$ cat src/rtl/baud_rate_controller_if.sv
// Host/UART-facing signal bundle of the baud tick scheduler.
// slave = controller side, master = host config regs plus UART TX/RX side.
interface baud_rate_controller_if #(
    parameter int unsigned DIV_W = 16
);
    logic             enable;
    logic             cfg_valid;
    logic [DIV_W-1:0] cfg_div;
    logic             cfg_ready;
    logic             tx_busy;
    logic             rx_busy;
    logic             hold_o;
    logic             tick_16x;
    logic             tick_1x;
    logic [DIV_W-1:0] cur_div;

    modport master (
        output enable, cfg_valid, cfg_div, tx_busy, rx_busy,
        input  cfg_ready, hold_o, tick_16x, tick_1x, cur_div
    );

    modport slave (
        input  enable, cfg_valid, cfg_div, tx_busy, rx_busy,
        output cfg_ready, hold_o, tick_16x, tick_1x, cur_div
    );
endinterface

$ cat src/rtl/baud_rate_controller.sv
// Runtime-programmable baud tick scheduler: prescaler producing tick_16x/tick_1x enables,
// with a drain-then-reload sequence so divisor changes never corrupt an in-flight frame.
module baud_rate_controller #(
    parameter int unsigned DIV_W       = 16,
    parameter int unsigned DEFAULT_DIV = 324,
    parameter int unsigned OVERSAMPLE  = 16
) (
    input  logic                  clk_in,
    input  logic                  rst,
    baud_rate_controller_if.slave bus
);
    localparam int unsigned SUB_W = (OVERSAMPLE > 2) ? $clog2(OVERSAMPLE) : 1;

    typedef enum logic [1:0] {
        RUN   = 2'd0,
        DRAIN = 2'd1,
        LOAD  = 2'd2
    } state_t;

    state_t           state_q, state_d;
    logic [DIV_W-1:0] cnt_q, cnt_d;
    logic [SUB_W-1:0] sub_q, sub_d;
    logic [DIV_W-1:0] cur_div_q, cur_div_d;
    logic [DIV_W-1:0] pending_q, pending_d;
    logic             cfg_ready_q, cfg_ready_d;
    logic             hold_q, hold_d;
    logic             tick16_q, tick16_d;
    logic             tick1_q, tick1_d;

    always_ff @(posedge clk_in or posedge rst) begin
        if (rst) begin
            state_q     <= RUN;
            cnt_q       <= '0;
            sub_q       <= '0;
            cur_div_q   <= DIV_W'(DEFAULT_DIV);
            pending_q   <= '0;
            cfg_ready_q <= 1'b1;
            hold_q      <= 1'b0;
            tick16_q    <= 1'b0;
            tick1_q     <= 1'b0;
        end else begin
            state_q     <= state_d;
            cnt_q       <= cnt_d;
            sub_q       <= sub_d;
            cur_div_q   <= cur_div_d;
            pending_q   <= pending_d;
            cfg_ready_q <= cfg_ready_d;
            hold_q      <= hold_d;
            tick16_q    <= tick16_d;
            tick1_q     <= tick1_d;
        end
    end

    always_comb begin
        state_d     = state_q;
        cnt_d       = cnt_q;
        sub_d       = sub_q;
        cur_div_d   = cur_div_q;
        pending_d   = pending_q;
        cfg_ready_d = cfg_ready_q;
        hold_d      = hold_q;
        tick16_d    = 1'b0;
        tick1_d     = 1'b0;

        // Prescaler keeps the old rate through DRAIN so in-flight frames complete.
        if (state_q != LOAD && bus.enable) begin
            if (cnt_q == cur_div_q) begin
                cnt_d    = '0;
                tick16_d = 1'b1;
                if (sub_q == SUB_W'(OVERSAMPLE - 1)) begin
                    sub_d   = '0;
                    tick1_d = 1'b1;
                end else begin
                    sub_d = sub_q + SUB_W'(1);
                end
            end else begin
                cnt_d = cnt_q + DIV_W'(1);
            end
        end

        case (state_q)
            RUN: begin
                if (bus.cfg_valid && cfg_ready_q) begin
                    pending_d   = (bus.cfg_div == '0) ? DIV_W'(1) : bus.cfg_div;
                    cfg_ready_d = 1'b0;
                    hold_d      = 1'b1;
                    state_d     = DRAIN;
                end
            end
            DRAIN: begin
                if (!bus.tx_busy && !bus.rx_busy) begin
                    state_d = LOAD;
                end
            end
            LOAD: begin
                // Realign both counters to the new divisor; any tick due now is dropped.
                cur_div_d   = pending_q;
                cnt_d       = '0;
                sub_d       = '0;
                cfg_ready_d = 1'b1;
                hold_d      = 1'b0;
                state_d     = RUN;
            end
            default: begin
                state_d = RUN;
            end
        endcase
    end

    assign bus.cfg_ready = cfg_ready_q;
    assign bus.hold_o    = hold_q;
    assign bus.tick_16x  = tick16_q;
    assign bus.tick_1x   = tick1_q;
    assign bus.cur_div   = cur_div_q;
endmodule

$ cat src/flat_wrapper.sv
// flat-port wrapper written by rule: the top's interface ports become plain ports
module baud_rate_controller_flat 
#(
    parameter int unsigned DIV_W       = 16,
    parameter int unsigned DEFAULT_DIV = 324,
    parameter int unsigned OVERSAMPLE  = 16
)
  (clk_in, rst, bus_enable, bus_cfg_valid, bus_cfg_div, bus_tx_busy, bus_rx_busy, bus_cfg_ready, bus_hold_o, bus_tick_16x, bus_tick_1x, bus_cur_div);
  baud_rate_controller_if #(.DIV_W(DIV_W)) bus_i ();
  input  logic clk_in;
  input  logic rst;
  input wire logic [$bits(bus_i.enable)-1:0] bus_enable;
  input wire logic [$bits(bus_i.cfg_valid)-1:0] bus_cfg_valid;
  input wire logic [$bits(bus_i.cfg_div)-1:0] bus_cfg_div;
  input wire logic [$bits(bus_i.tx_busy)-1:0] bus_tx_busy;
  input wire logic [$bits(bus_i.rx_busy)-1:0] bus_rx_busy;
  output wire logic [$bits(bus_i.cfg_ready)-1:0] bus_cfg_ready;
  output wire logic [$bits(bus_i.hold_o)-1:0] bus_hold_o;
  output wire logic [$bits(bus_i.tick_16x)-1:0] bus_tick_16x;
  output wire logic [$bits(bus_i.tick_1x)-1:0] bus_tick_1x;
  output wire logic [$bits(bus_i.cur_div)-1:0] bus_cur_div;
  assign bus_i.enable = bus_enable;
  assign bus_i.cfg_valid = bus_cfg_valid;
  assign bus_i.cfg_div = bus_cfg_div;
  assign bus_i.tx_busy = bus_tx_busy;
  assign bus_i.rx_busy = bus_rx_busy;
  assign bus_cfg_ready = bus_i.cfg_ready;
  assign bus_hold_o = bus_i.hold_o;
  assign bus_tick_16x = bus_i.tick_16x;
  assign bus_tick_1x = bus_i.tick_1x;
  assign bus_cur_div = bus_i.cur_div;
  baud_rate_controller #(.DIV_W(DIV_W), .DEFAULT_DIV(DEFAULT_DIV), .OVERSAMPLE(OVERSAMPLE)) u_core (.clk_in(clk_in), .rst(rst), .bus(bus_i));
endmodule
$ cat config.mk
export PLATFORM = ihp-sg13g2
export DESIGN_NAME = baud_rate_controller_flat
export DESIGN_NICKNAME = d
export VERILOG_FILES = /design/src/rtl/baud_rate_controller_if.sv /design/src/rtl/baud_rate_controller.sv /design/src/flat_wrapper.sv
export SDC_FILE = /design/constraint.sdc
export NUM_CORES = 1
export LEC_CHECK = 0
export BUFFER_PORTS_ARGS = -buffer_cell sg13g2_buf_2
export CAP_MARGIN = 20
export CORE_MARGIN = 18
export CORE_UTILIZATION = 50
export CTS_CLUSTER_DIAMETER = 120
export DETAILED_ROUTE_END_ITERATION = 10
export PLACE_DENSITY = 0.84
export SYNTH_ARGS = -nofsm -noshare
export SYNTH_HDL_FRONTEND = slang
export SYNTH_SLANG_ARGS = --single-unit
$ cat constraint.sdc
create_clock -name clk_in -period 1.79 [get_ports clk_in]
set_input_delay 0.2685 -clock clk_in [delete_from_list [all_inputs] [get_ports clk_in]]
set_output_delay 0.2685 -clock clk_in [all_outputs]
set_load 0.05 [all_outputs]
Word level (Yosys, flattened, before mapping):

Cells that the tools add are included.
Widths: inputs -> output; s select.

* multiplexer cells: 20
* $add $sub $neg: 2
* reductions and logical operators: 14
* equality and inequality tests: 7

Operator list (number)
* $mux 16: 4
* $add 16x1->16 const B: 1
* $eq 16x16->1: 1
* $logic_not 16->1: 1
* $mux 4: 4
* $reduce_and 2->1: 4
* $mux 1: 7
* $reduce_bool 2->1: 3
* $add 4x1->4 const B: 1
* $eq 4x4->1 const B: 1
* $mux 2: 2
* $ne 2x1->1 const B: 2
* $pmux 1 s2: 2
* $pmux 2 s2: 1
* $logic_and 1x1->1: 3
* $eq 2x1->1 const B: 1
* $eq 2x2->1 const B: 1
* $logic_not 1->1: 2
* $logic_not 2->1: 1
* $ne 2x2->1 const B: 1

* register bits after elaboration: 58
* word-level logic and storage cells: 52
* output and inout bits: 20
* input bits: 22

Logic depth before layout (Yosys ltp):

Gate-level depths: netlist of run 1.

* depth after elaboration: 5
* gate-level depth with buffers: 6
* depth with buffers taken out: 5

Least setup slack after synthesis of run 1:

Ideal clock, no wire load.

* path type: reg-to-reg
* from: reg u_core.cur_div_q[1], in the netlist u_core.bus.cur_div[1]
* to: reg u_core.cnt_q[10]
* required time: 1670 ps
* arrival: 1195 ps
* clock period less this slack: 1315 ps
* setup time: 120 ps
* buffers on the path: 1
* slack: 475 ps
* cell stages (with the launch flop): 7
* cell sequence: dfrbpq_1 xor2_1 nor4_1 nand4_1 o21ai_1 buf_2 nor2_1

* cells in the longest elaborated chain, start to end: 4

RTL lines
* from (decl): RTL line baud_rate_controller.sv:23 `logic [DIV_W-1:0] cur_div_q, cur_div_d;`
* from (signal assigned): RTL line baud_rate_controller.sv:35 `cur_div_q <= DIV_W'(DEFAULT_DIV);`
* from (signal assigned): RTL line baud_rate_controller.sv:45 `cur_div_q <= cur_div_d;`
* $eq 16x16->1: RTL line baud_rate_controller.sv:67 `if (cnt_q == cur_div_q) begin`
* $mux 16: RTL line baud_rate_controller.sv:67
* $mux 16: RTL line baud_rate_controller.sv:66 `if (state_q != LOAD && bus.enable) begin`
* $mux 16: RTL line baud_rate_controller.sv:81 `case (state_q)`
* to (signal assigned): RTL line baud_rate_controller.sv:43 `cnt_q <= cnt_d;`
* to (decl): RTL line baud_rate_controller.sv:21 `logic [DIV_W-1:0] cnt_q, cnt_d;`

Every way passes these cells. The select of a mux whose other input is x is not followed.
A chain may end at the register's enable or synchronous reset.

Final worst setup path of run 1:

* from: reg u_core.cnt_q[10]
* to: reg u_core.cnt_q[3]

* cells in the longest elaborated chain, start to end: 4

RTL lines (RTL line)
* $eq 16x16->1: baud_rate_controller.sv:67
* $mux 16: baud_rate_controller.sv:67
* $mux 16: baud_rate_controller.sv:66
* $mux 16: baud_rate_controller.sv:81

Every way passes these cells. The select of a mux whose other input is x is not followed.

==> results of run 1 <==
[through the flow]
step | hold slack [ns] | area, µm² | std cells
4_1_cts | 0.0476 | 5630 | 304
5_1_grt | 0.0265 | 5630 | 304
3_3_place_gp | 0.262 | 5200 | 281
2_1_floorplan | 0.247 | 4750 | 229
3_5_place_dp | 0.261 | 5200 | 281
6_report | 0.0606 | 5630 | 304
[cell usage after synthesis]
master / count / share of area (%)
nand2b_1: 2 / 0.38
a21oi_1: 10 / 1.9
nor2_1: 26 / 4.0
o21ai_1: 7 / 1.3
nor2b_1: 2 / 0.38
nand2_1: 8 / 1.2
mux2_1: 28 / 11
buf_2: 1 / 0.19
xnor2_1: 15 / 4.6
nor4_1: 10 / 2.3
dfrbpq_1: 58 / 60
inv_1: 12 / 1.4
or3_1: 4 / 1.1
and4_1: 2 / 0.61
buf_1: 8 / 1.2
nand3_1: 4 / 0.76
nand4_1: 5 / 1.1
xor2_1: 16 / 4.9
nor3_1: 10 / 1.9
nand3b_1: 1 / 0.27
[final cells by class]
class                      instances  area share, %
multi-input combinational        150           31.6
clock buffer                      17           6.96
sequential                        58           50.5
timing repair buffer              61           9.22
inverter                          12           1.16
clock inverter                     6          0.580
[registers in the layout, indices dropped and copies added (netlist names)]
register	flops
u_core.cnt_q	16
u_core.sub_q	4
u_core.bus.cur_div	16
u_core.bus.cfg_ready	1
u_core.bus.tick_1x	1
u_core.state_q	2
u_core.bus.hold_o	1
u_core.pending_q	16
u_core.bus.tick_16x	1
[layer usage]
| metal | GRT usage (%) | vias to the layer above |
|---|---|---|
| Metal5 | 0 | - |
| Metal4 | 0.427 | 0 |
| Metal3 | 9.20 | 41 |
| Metal2 | 16.6 | 775 |
| Metal1 | - | 979 |
[power breakdown]
part,switching [µW],internal [µW],total [µW]
registers,215,2340,2550
clock network,355,682,1040
logic,515,407,922
total,1080,3430,4510
[kinds of logic after synthesis]
family | after synthesis | synth area share, %
XOR/XNOR | 31 | 9.47
AND/OR/NAND/NOR | 74 | 14.0
AO/OA/AOI/OAI | 17 | 3.25
flip-flops | 58 | 59.8
multiplexers | 28 | 10.7
buffers and inverters | 21 | 2.79
[how the worst max path moves through the flow]
| stage | start | to | slack [ns] | cells after the start |
|---|---|---|---|---|
| after floorplan | rst | u_core.bus.cfg_ready | 0.30 | 1 |
| after global placement | u_core.cnt_q[8] | u_core.cnt_q[6] | 0.41 | 6 |
| after detailed placement | u_core.cnt_q[10] | u_core.cnt_q[3] | 0.39 | 6 |
| after CTS | u_core.cnt_q[10] | u_core.cnt_q[3] | 0.37 | 6 |
| after global routing | u_core.cnt_q[8] | u_core.cnt_q[7] | 0.22 | 6 |
| final | u_core.cnt_q[10] | u_core.cnt_q[3] | 0.38 | 6 |
==> impl_metrics.toml, run 1 <==
[routing]
post_drt_via_cell_ratio = 5.90
antenna_left = 0
wirelength_um = 7360
drtPass1Iterations = 4
wl_per_cell_um = 24.2
drc_errors = 0
drtIter0Drc = 104
wl_metal4_um = 298
vias = 1795
top_layer = "Metal4"
wl_metal2_um = 4110
wl_metal3_um = 2940

[place]
place_ws_ns = 0.390
place_congestion = 0.508
dpl.hpwl_um = 5770
io_buffers = 41

[hold_path]
worstHoldPathType = "input port to register"
hold_depth = 2
min-delay-start = "bus_tx_busy"
hold-path-endpoint = "u_core.state_q[1]"

[outcome]
failed_checks = "max-fanout violations"
status = "finished, violations left"

[cts]
root_buffer = "buf_4"
hold_buffers = 0
cts.clk_slew.worst_paths_ns = 0.03
postCtsSetupRepairBufs = 0
clkLatencyLatePin_ns = 0.33
cts_resized = 0
clockBufferDepth = 2
htreeDepth = 4
clock_sinks = 58
tritoncts = "built"
cts_buffers = 17

[sta]
relSlewSlack_pct = 83.9
worst_pin_slew_ns = 0.403
tns_ns = 0
finalCriticalPeriod_ns = 1.41
drv_fanout = 1
hold_viol = 0
max_freq_mhz = 708
timing.final.ws_setup_ns = 0.377
timing.final.max_slew_violations = 0
fin_worst_skew_ns = 0.00365
setup_violations = 0
timing.final.crit_share_pct = 78.9
rsz0062_at_grt = "no"

[setup_path]
cpMaxStageDelayCell = "nand4_1"
worstPathArrival_ns = 1.62
rrSetupSlack_ns = 0.38
endpoint_kind = "register"
crit_buf_inv = 1
critPathMaxFanout = 8
cp_cell_sequence = "xor2_1 -> nor4_1 -> nand4_1 -> o21ai_1 -> buf_1 -> nor2_1"
r2r-end = "u_core.cnt_q[3]"
reg2reg_from = "u_core.cnt_q[10]"
crit_family = "simple AND/OR/NAND/NOR gates"
start_kind = "register"
rr_worst_depth = 6
required_ns = 2.00
crit_type = "register to register"
max_stage_delay_ns = 0.28

[floorplan]
taps = 0
ios = 42
rows = 25
initial_core_util_pct = 51.9
die_h_um = 133
core_um2 = 9160
die_w_um = 133
die_area_um2 = 17800

[flow_run]
cap_violations = 0

[power_and_ir_drop]
powerDensity_nw_per_um2 = 801
power_uw = 4510
ir_worst_vdd_v = 0.00665
power.leakage_uw = 0.260

[grt]
grt_antenna_before_repair = 0
grt_pass1_wl_um = 11900
groute.usage.overall_pct = 6.32
grt_pass1_vias = 1879
gr-total-overflow = 0
grt_start_max_net_pins = 17

[final_layout]
post-route-util_pct = 61.4
drive_above_1_share_pct = 19.4
fill_cells = 439
layout_common_cells = "dfrbpq_1 (58), buf_2 (42), mux2_1 (28)"
seq_area_um2 = 2840
multi_input_area_um2 = 1780
layout_commonest_cell = "dfrbpq_1"
final_nets = 322
area_growth_pct = 18.4
antenna_cells = 0

[synthesis]
syn_inst = 229
yosys_warnings = 1
synth_seq_area_share_pct = 59.8
ys_ff_latch = 58
synth_area_um2 = 4750
ys_types = 20
synthesis.nets = 251
syn_avg_cell_area_um2 = 20.8
Power figures use the tool's default switching activity.
==> inputs of run 2 (changes only) <==
--- a/config.mk
+++ b/config.mk
@@ -11,7 +11,7 @@
 export CORE_UTILIZATION = 50
 export CTS_CLUSTER_DIAMETER = 120
 export DETAILED_ROUTE_END_ITERATION = 10
-export PLACE_DENSITY = 0.84
+export PLACE_DENSITY = 0.87
 export SYNTH_ARGS = -nofsm -noshare
 export SYNTH_HDL_FRONTEND = slang
 export SYNTH_SLANG_ARGS = --single-unit
==> constraint.sdc (replaced) <==
create_clock -name clk_in -period 1.2 [get_ports clk_in]
set_input_delay 0.18 -clock clk_in [delete_from_list [all_inputs] [get_ports clk_in]]
set_output_delay 0.18 -clock clk_in [all_outputs]
set_load 0.05 [all_outputs]
==> run 2 against run 1 <==
Net effect: the flow finishes with violations (max-fanout violations, negative setup slack); setup slack got worse by 0.44 ns; wire length rose by 29%; count of clock-buffer cells in the layout rose by 7.
==> impl_metrics.toml, run 2 (synthesis gave the netlist of run 1 again) <==
[sta]
drv_fanout = 1
worst_pin_slew_ns = 0.375
setup_violations = 19
hold_viol = 0
rsz0062_at_grt = "yes"
relSlewSlack_pct = 85.0
max_freq_mhz = 789
tns_ns = -0.663
timing.final.crit_share_pct = 106
timing.final.ws_setup_ns = -0.0669
finalCriticalPeriod_ns = 1.27
timing.final.max_slew_violations = 0
fin_worst_skew_ns = 0.00712

[routing]
antenna_left = 0
drtIter0Drc = 192
wirelength_um = 9510
wl_per_cell_um = 27.8
vias = 2119
drtPass1Iterations = 4
post_drt_via_cell_ratio = 6.20
drc_errors = 0

[floorplan]
ios = 42
core_um2 = 9160
rows = 25
initial_core_util_pct = 51.9
die_h_um = 133
taps = 0
die_w_um = 133
die_area_um2 = 17800

[place]
place_congestion = 0.509
place_ws_ns = -0.0162
dpl.hpwl_um = 6840
io_buffers = 41

[setup_path]
required_ns = 1.40
rr_worst_depth = 7
crit_type = "register to register"
critPathMaxFanout = 8
endpoint_kind = "register"
worstPathArrival_ns = 1.47
start_kind = "register"

[final_layout]
drive_above_1_share_pct = 30.4
layout_commonest_cell = "buf_2"
final_nets = 353
fill_cells = 407
layout_common_cells = "buf_2 (51), dfrbpq_1 (44), buf_1 (40)"
post-route-util_pct = 67.1
area_growth_pct = 29.4
antenna_cells = 0

[hold_path]
worstHoldPathType = "input port to register"
hold_depth = 2

[cts]
cts_buffers = 17
clkLatencyLatePin_ns = 0.33
cts.clk_slew.worst_paths_ns = 0.03
root_buffer = "buf_4"
clock_sinks = 58
clockBufferDepth = 2
tritoncts = "built"
htreeDepth = 4

[power_and_ir_drop]
powerDensity_nw_per_um2 = 1170
power.leakage_uw = 0.236
ir_worst_vdd_v = 0.0163
power_uw = 7190

[grt]
gr-total-overflow = 0
grt_antenna_before_repair = 0
grt_pass1_vias = 2073
groute.usage.overall_pct = 7.35
grt_start_max_net_pins = 17
grt_pass1_wl_um = 14000

[flow_run]
cap_violations = 0

[outcome]
failed_checks = "max-fanout violations, negative setup slack"
status = "finished, violations left"
[run 2: cell count changes in the layout (fill, tap and decap cells not counted), moves of 9 or more]
| cell | previous run | this run |
|---|---|---|
| buf_1 | 19 | 40 |
| buf_2 | 42 | 51 |
| dfrbpq_1 | 58 | 44 |
| dfrbpq_2 | 0 | 14 |
[run 2: repair_timing]
action / CTS / global route
setup buffers: 0 / 6
setup endpoints to repair: 22 / 22
hold buffers: 2 / 0
pin swaps: 4 / 8
gates resized for setup: 6 / 22
hold endpoints to repair: 1 / 0
[run 2: area by class of cell]
cell class,count,area [µm²],share of cell area [%]
clock buffers,24,443,7.20
clock inverters,6,32.7,0.531
inverters,12,67.1,1.09
multi-input cells,150,1880,30.6
flip-flops and latches,58,2870,46.6
repair buffers,92,858,14.0
[run 2: final timing paths]
kind / from / to / slack (ns)
max reg2reg: u_core.cnt_q[5] / u_core.sub_q[3] / -0.07
min: bus_cfg_div[14] / u_core.pending_q[14] / 0.05
min in group asynchronous: rst / u_core.bus.cur_div[6] / 0.24
min reg2reg: u_core.pending_q[8] / u_core.bus.cur_div[8] / 0.29
max in group asynchronous: rst / u_core.bus.cur_div[12] / 0.66
max: u_core.cnt_q[5] / u_core.sub_q[3] / -0.07
[run 2: where the power goes]
part | switching [µW] | internal (µW)
clock | 570 | 1080
sequential | 326 | 3520
combinational | 972 | 718
[run 2: through the flow]
step | instance area, µm² | hold WS, ns | instances
2_1_floorplan | 4780 | 0.238 | 229
4_1_cts | 5970 | 0.0403 | 336
6_report | 6150 | 0.0526 | 342
3_3_place_gp | 5420 | 0.259 | 304
3_5_place_dp | 5420 | 0.286 | 304
5_1_grt | 6150 | 0.0262 | 342
[run 2: layer usage]
metal   up-vias  routed length, µm  GRT usage [%]
Metal1     1048                  -              -
Metal2      975               5400           20.3
Metal3       96               3490           10.0
Metal4        0                621          0.453
Metal5        -                  0              0
[run 2: critical path, stage by stage, from the launching register on]
cell and delay [ns]:
dfrbpq_2 0.20, xor2_1 0.12, nor4_2 0.20, nand4_1 0.17, buf_2 0.13, buf_8 0.08
o21ai_1 0.15, a21oi_2 0.09
==> inputs of run 3 (changes only) <==
--- a/config.mk
+++ b/config.mk
@@ -5,7 +5,7 @@
 export SDC_FILE = /design/constraint.sdc
 export NUM_CORES = 1
 export LEC_CHECK = 0
-export BUFFER_PORTS_ARGS = -buffer_cell sg13g2_buf_2
+export BUFFER_PORTS_ARGS = -buffer_cell sg13g2_buf_4
 export CAP_MARGIN = 20
 export CORE_MARGIN = 18
 export CORE_UTILIZATION = 50
==> run 3 against run 2 <==
Net effect: the flow still finishes with violations (max-fanout violations, negative setup slack); via count shrank 2.0%; sequential power shrank 1%; sequential share of layout area shrank 1.8 points; global-route usage grew 0.19 points; setup slack gained 0.062 ns; total power grew 1.5%; combinational power grew 9%; die area is the same; non-clock buffer count grew 5; clock power is essentially flat; count of clock-buffer cells in the layout shrank 1.
==> impl_metrics.toml, run 3 (synthesis gave the netlist of run 1 again) <==
[final_layout]
drive_above_1_share_pct = 31.2
final_nets = 358
final_area_um2 = 6400
layout_commonest_cell = "buf_1"
antenna_cells = 0
area_growth_pct = 34.7
layout_common_cells = "buf_1 (48), buf_4 (47), dfrbpq_1 (43)"

[grt]
gr-total-overflow = 0
grt_pass1_wl_um = 14300
grt_pass1_vias = 2136
grt_antenna_before_repair = 0
groute.usage.overall_pct = 7.54
grt_start_max_net_pins = 17

[routing]
wl_per_cell_um = 26.4
vias = 2076
drc_errors = 0
drtIter0Drc = 169
drtPass1Iterations = 4
wirelength_um = 9120
post_drt_via_cell_ratio = 6.00
antenna_left = 0

[sta]
timing.final.crit_share_pct = 100
max_freq_mhz = 830
setup_violations = 1
rsz0062_at_grt = "yes"
timing.final.max_slew_violations = 0
finalCriticalPeriod_ns = 1.20
timing.final.ws_setup_ns = -0.00467
worst_pin_slew_ns = 0.464
drv_fanout = 1
fin_worst_skew_ns = 0.00843
relSlewSlack_pct = 81.5
hold_ws_ns = 0.0467
tns_ns = -0.00467
hold_viol = 0

[setup_path]
cpMaxStageDelayCell = "dfrbpq_2"
rr_worst_depth = 7
r2r-end = "u_core.sub_q[0]"
critPathMostFrequentCell = "buf_2"
startpoint = "u_core.bus.cur_div[12]"
crit_buf_inv = 2
rrSetupSlack_ns = -0.005
crit_type = "register to register"
critPathMaxFanout = 7
endpoint_kind = "register"
worstPathArrival_ns = 1.41
crit_family = "simple AND/OR/NAND/NOR gates"
reg2reg_from = "u_core.bus.cur_div[12]"
cp_cell_sequence = "xor2_1 -> nor4_2 -> nand4_1 -> buf_2 -> buf_2 -> or3_1 -> a21oi_1"
start_kind = "register"
required_ns = 1.40
max_stage_delay_ns = 0.19

[outcome]
failed_checks = "max-fanout violations, negative setup slack"
status = "finished, violations left"

[cts]
cts_buffers = 17
clkLatencyLatePin_ns = 0.33
clock_sinks = 58
clockBufferDepth = 2
tritoncts = "built"
htreeDepth = 4
root_buffer = "buf_4"
cts.clk_slew.worst_paths_ns = 0.03

[place]
dpl.hpwl_um = 6460
io_buffers = 41
place_congestion = 0.513
placed_area_um2 = 5660
place_ws_ns = -0.0339

[power_and_ir_drop]
ir_worst_vdd_v = 0.0160
power_uw = 7300
powerDensity_nw_per_um2 = 1140
power.leakage_uw = 0.231

[floorplan]
ios = 42
taps = 0
rows = 25
core_um2 = 9160
die_h_um = 133
initial_core_util_pct = 51.9
die_area_um2 = 17800
die_w_um = 133

[hold_path]
hold_depth = 2
worstHoldPathType = "input port to register"
hold-path-endpoint = "u_core.pending_q[10]"
min-delay-start = "bus_cfg_div[10]"

[flow_run]
cap_violations = 0
-- run 3: report_power, final --
group / switching, µW / internal, µW
combinational: 979 / 861
clock: 570 / 1070
sequential: 293 / 3520
total: 1840 / 5450
-- run 3: final cells by class --
cell class                 count  area (µm²)
sequential                    58        2870
fill                         372        2760
multi-input combinational    150        1920
timing repair buffer          97        1080
clock buffer                  23         435
inverter                      12        67.1
clock inverter                 6        32.7
-- run 3: worst max path at each step --
stage | to | depth (start not counted)
2_1_floorplan | u_core.cnt_q[3] | 6
3_3_place_gp | u_core.sub_q[2] | 7
3_5_place_dp | u_core.sub_q[2] | 7
4_1_cts | u_core.sub_q[0] | 7
5_1_grt | u_core.cnt_q[6] | 6
6_report | u_core.sub_q[0] | 7
-- run 3: repair_timing --
| action | 4_1_cts | 5_1_grt |
|---|---|---|
| endpoints found under the setup margin | 13 | 22 |
| hold endpoints to repair | 1 | 0 |
| setup buffers | 1 | 10 |
| pin swaps | 1 | 18 |
| hold buffers | 2 | 0 |
| resized for setup | 5 | 26 |
-- run 3: metal layers --
| metal | up-vias | track usage, % | routed length, µm |
|---|---|---|---|
| Metal1 | 1056 | - | - |
| Metal2 | 955 | 21.3 | 5340 |
| Metal4 | 4 | 0 | 280 |
| Metal3 | 61 | 10.3 | 3470 |
| Metal5 | - | 0 | 29 |
-- run 3: metrics by stage --
| stage | util (%) | instances |
|---|---|---|
| after floorplan | - | 229 |
| after global placement | 61.7 | 304 |
| after detailed placement | 61.7 | 304 |
| after CTS | 67.7 | 336 |
| after global routing | 69.9 | 346 |
| final | 69.9 | 346 |
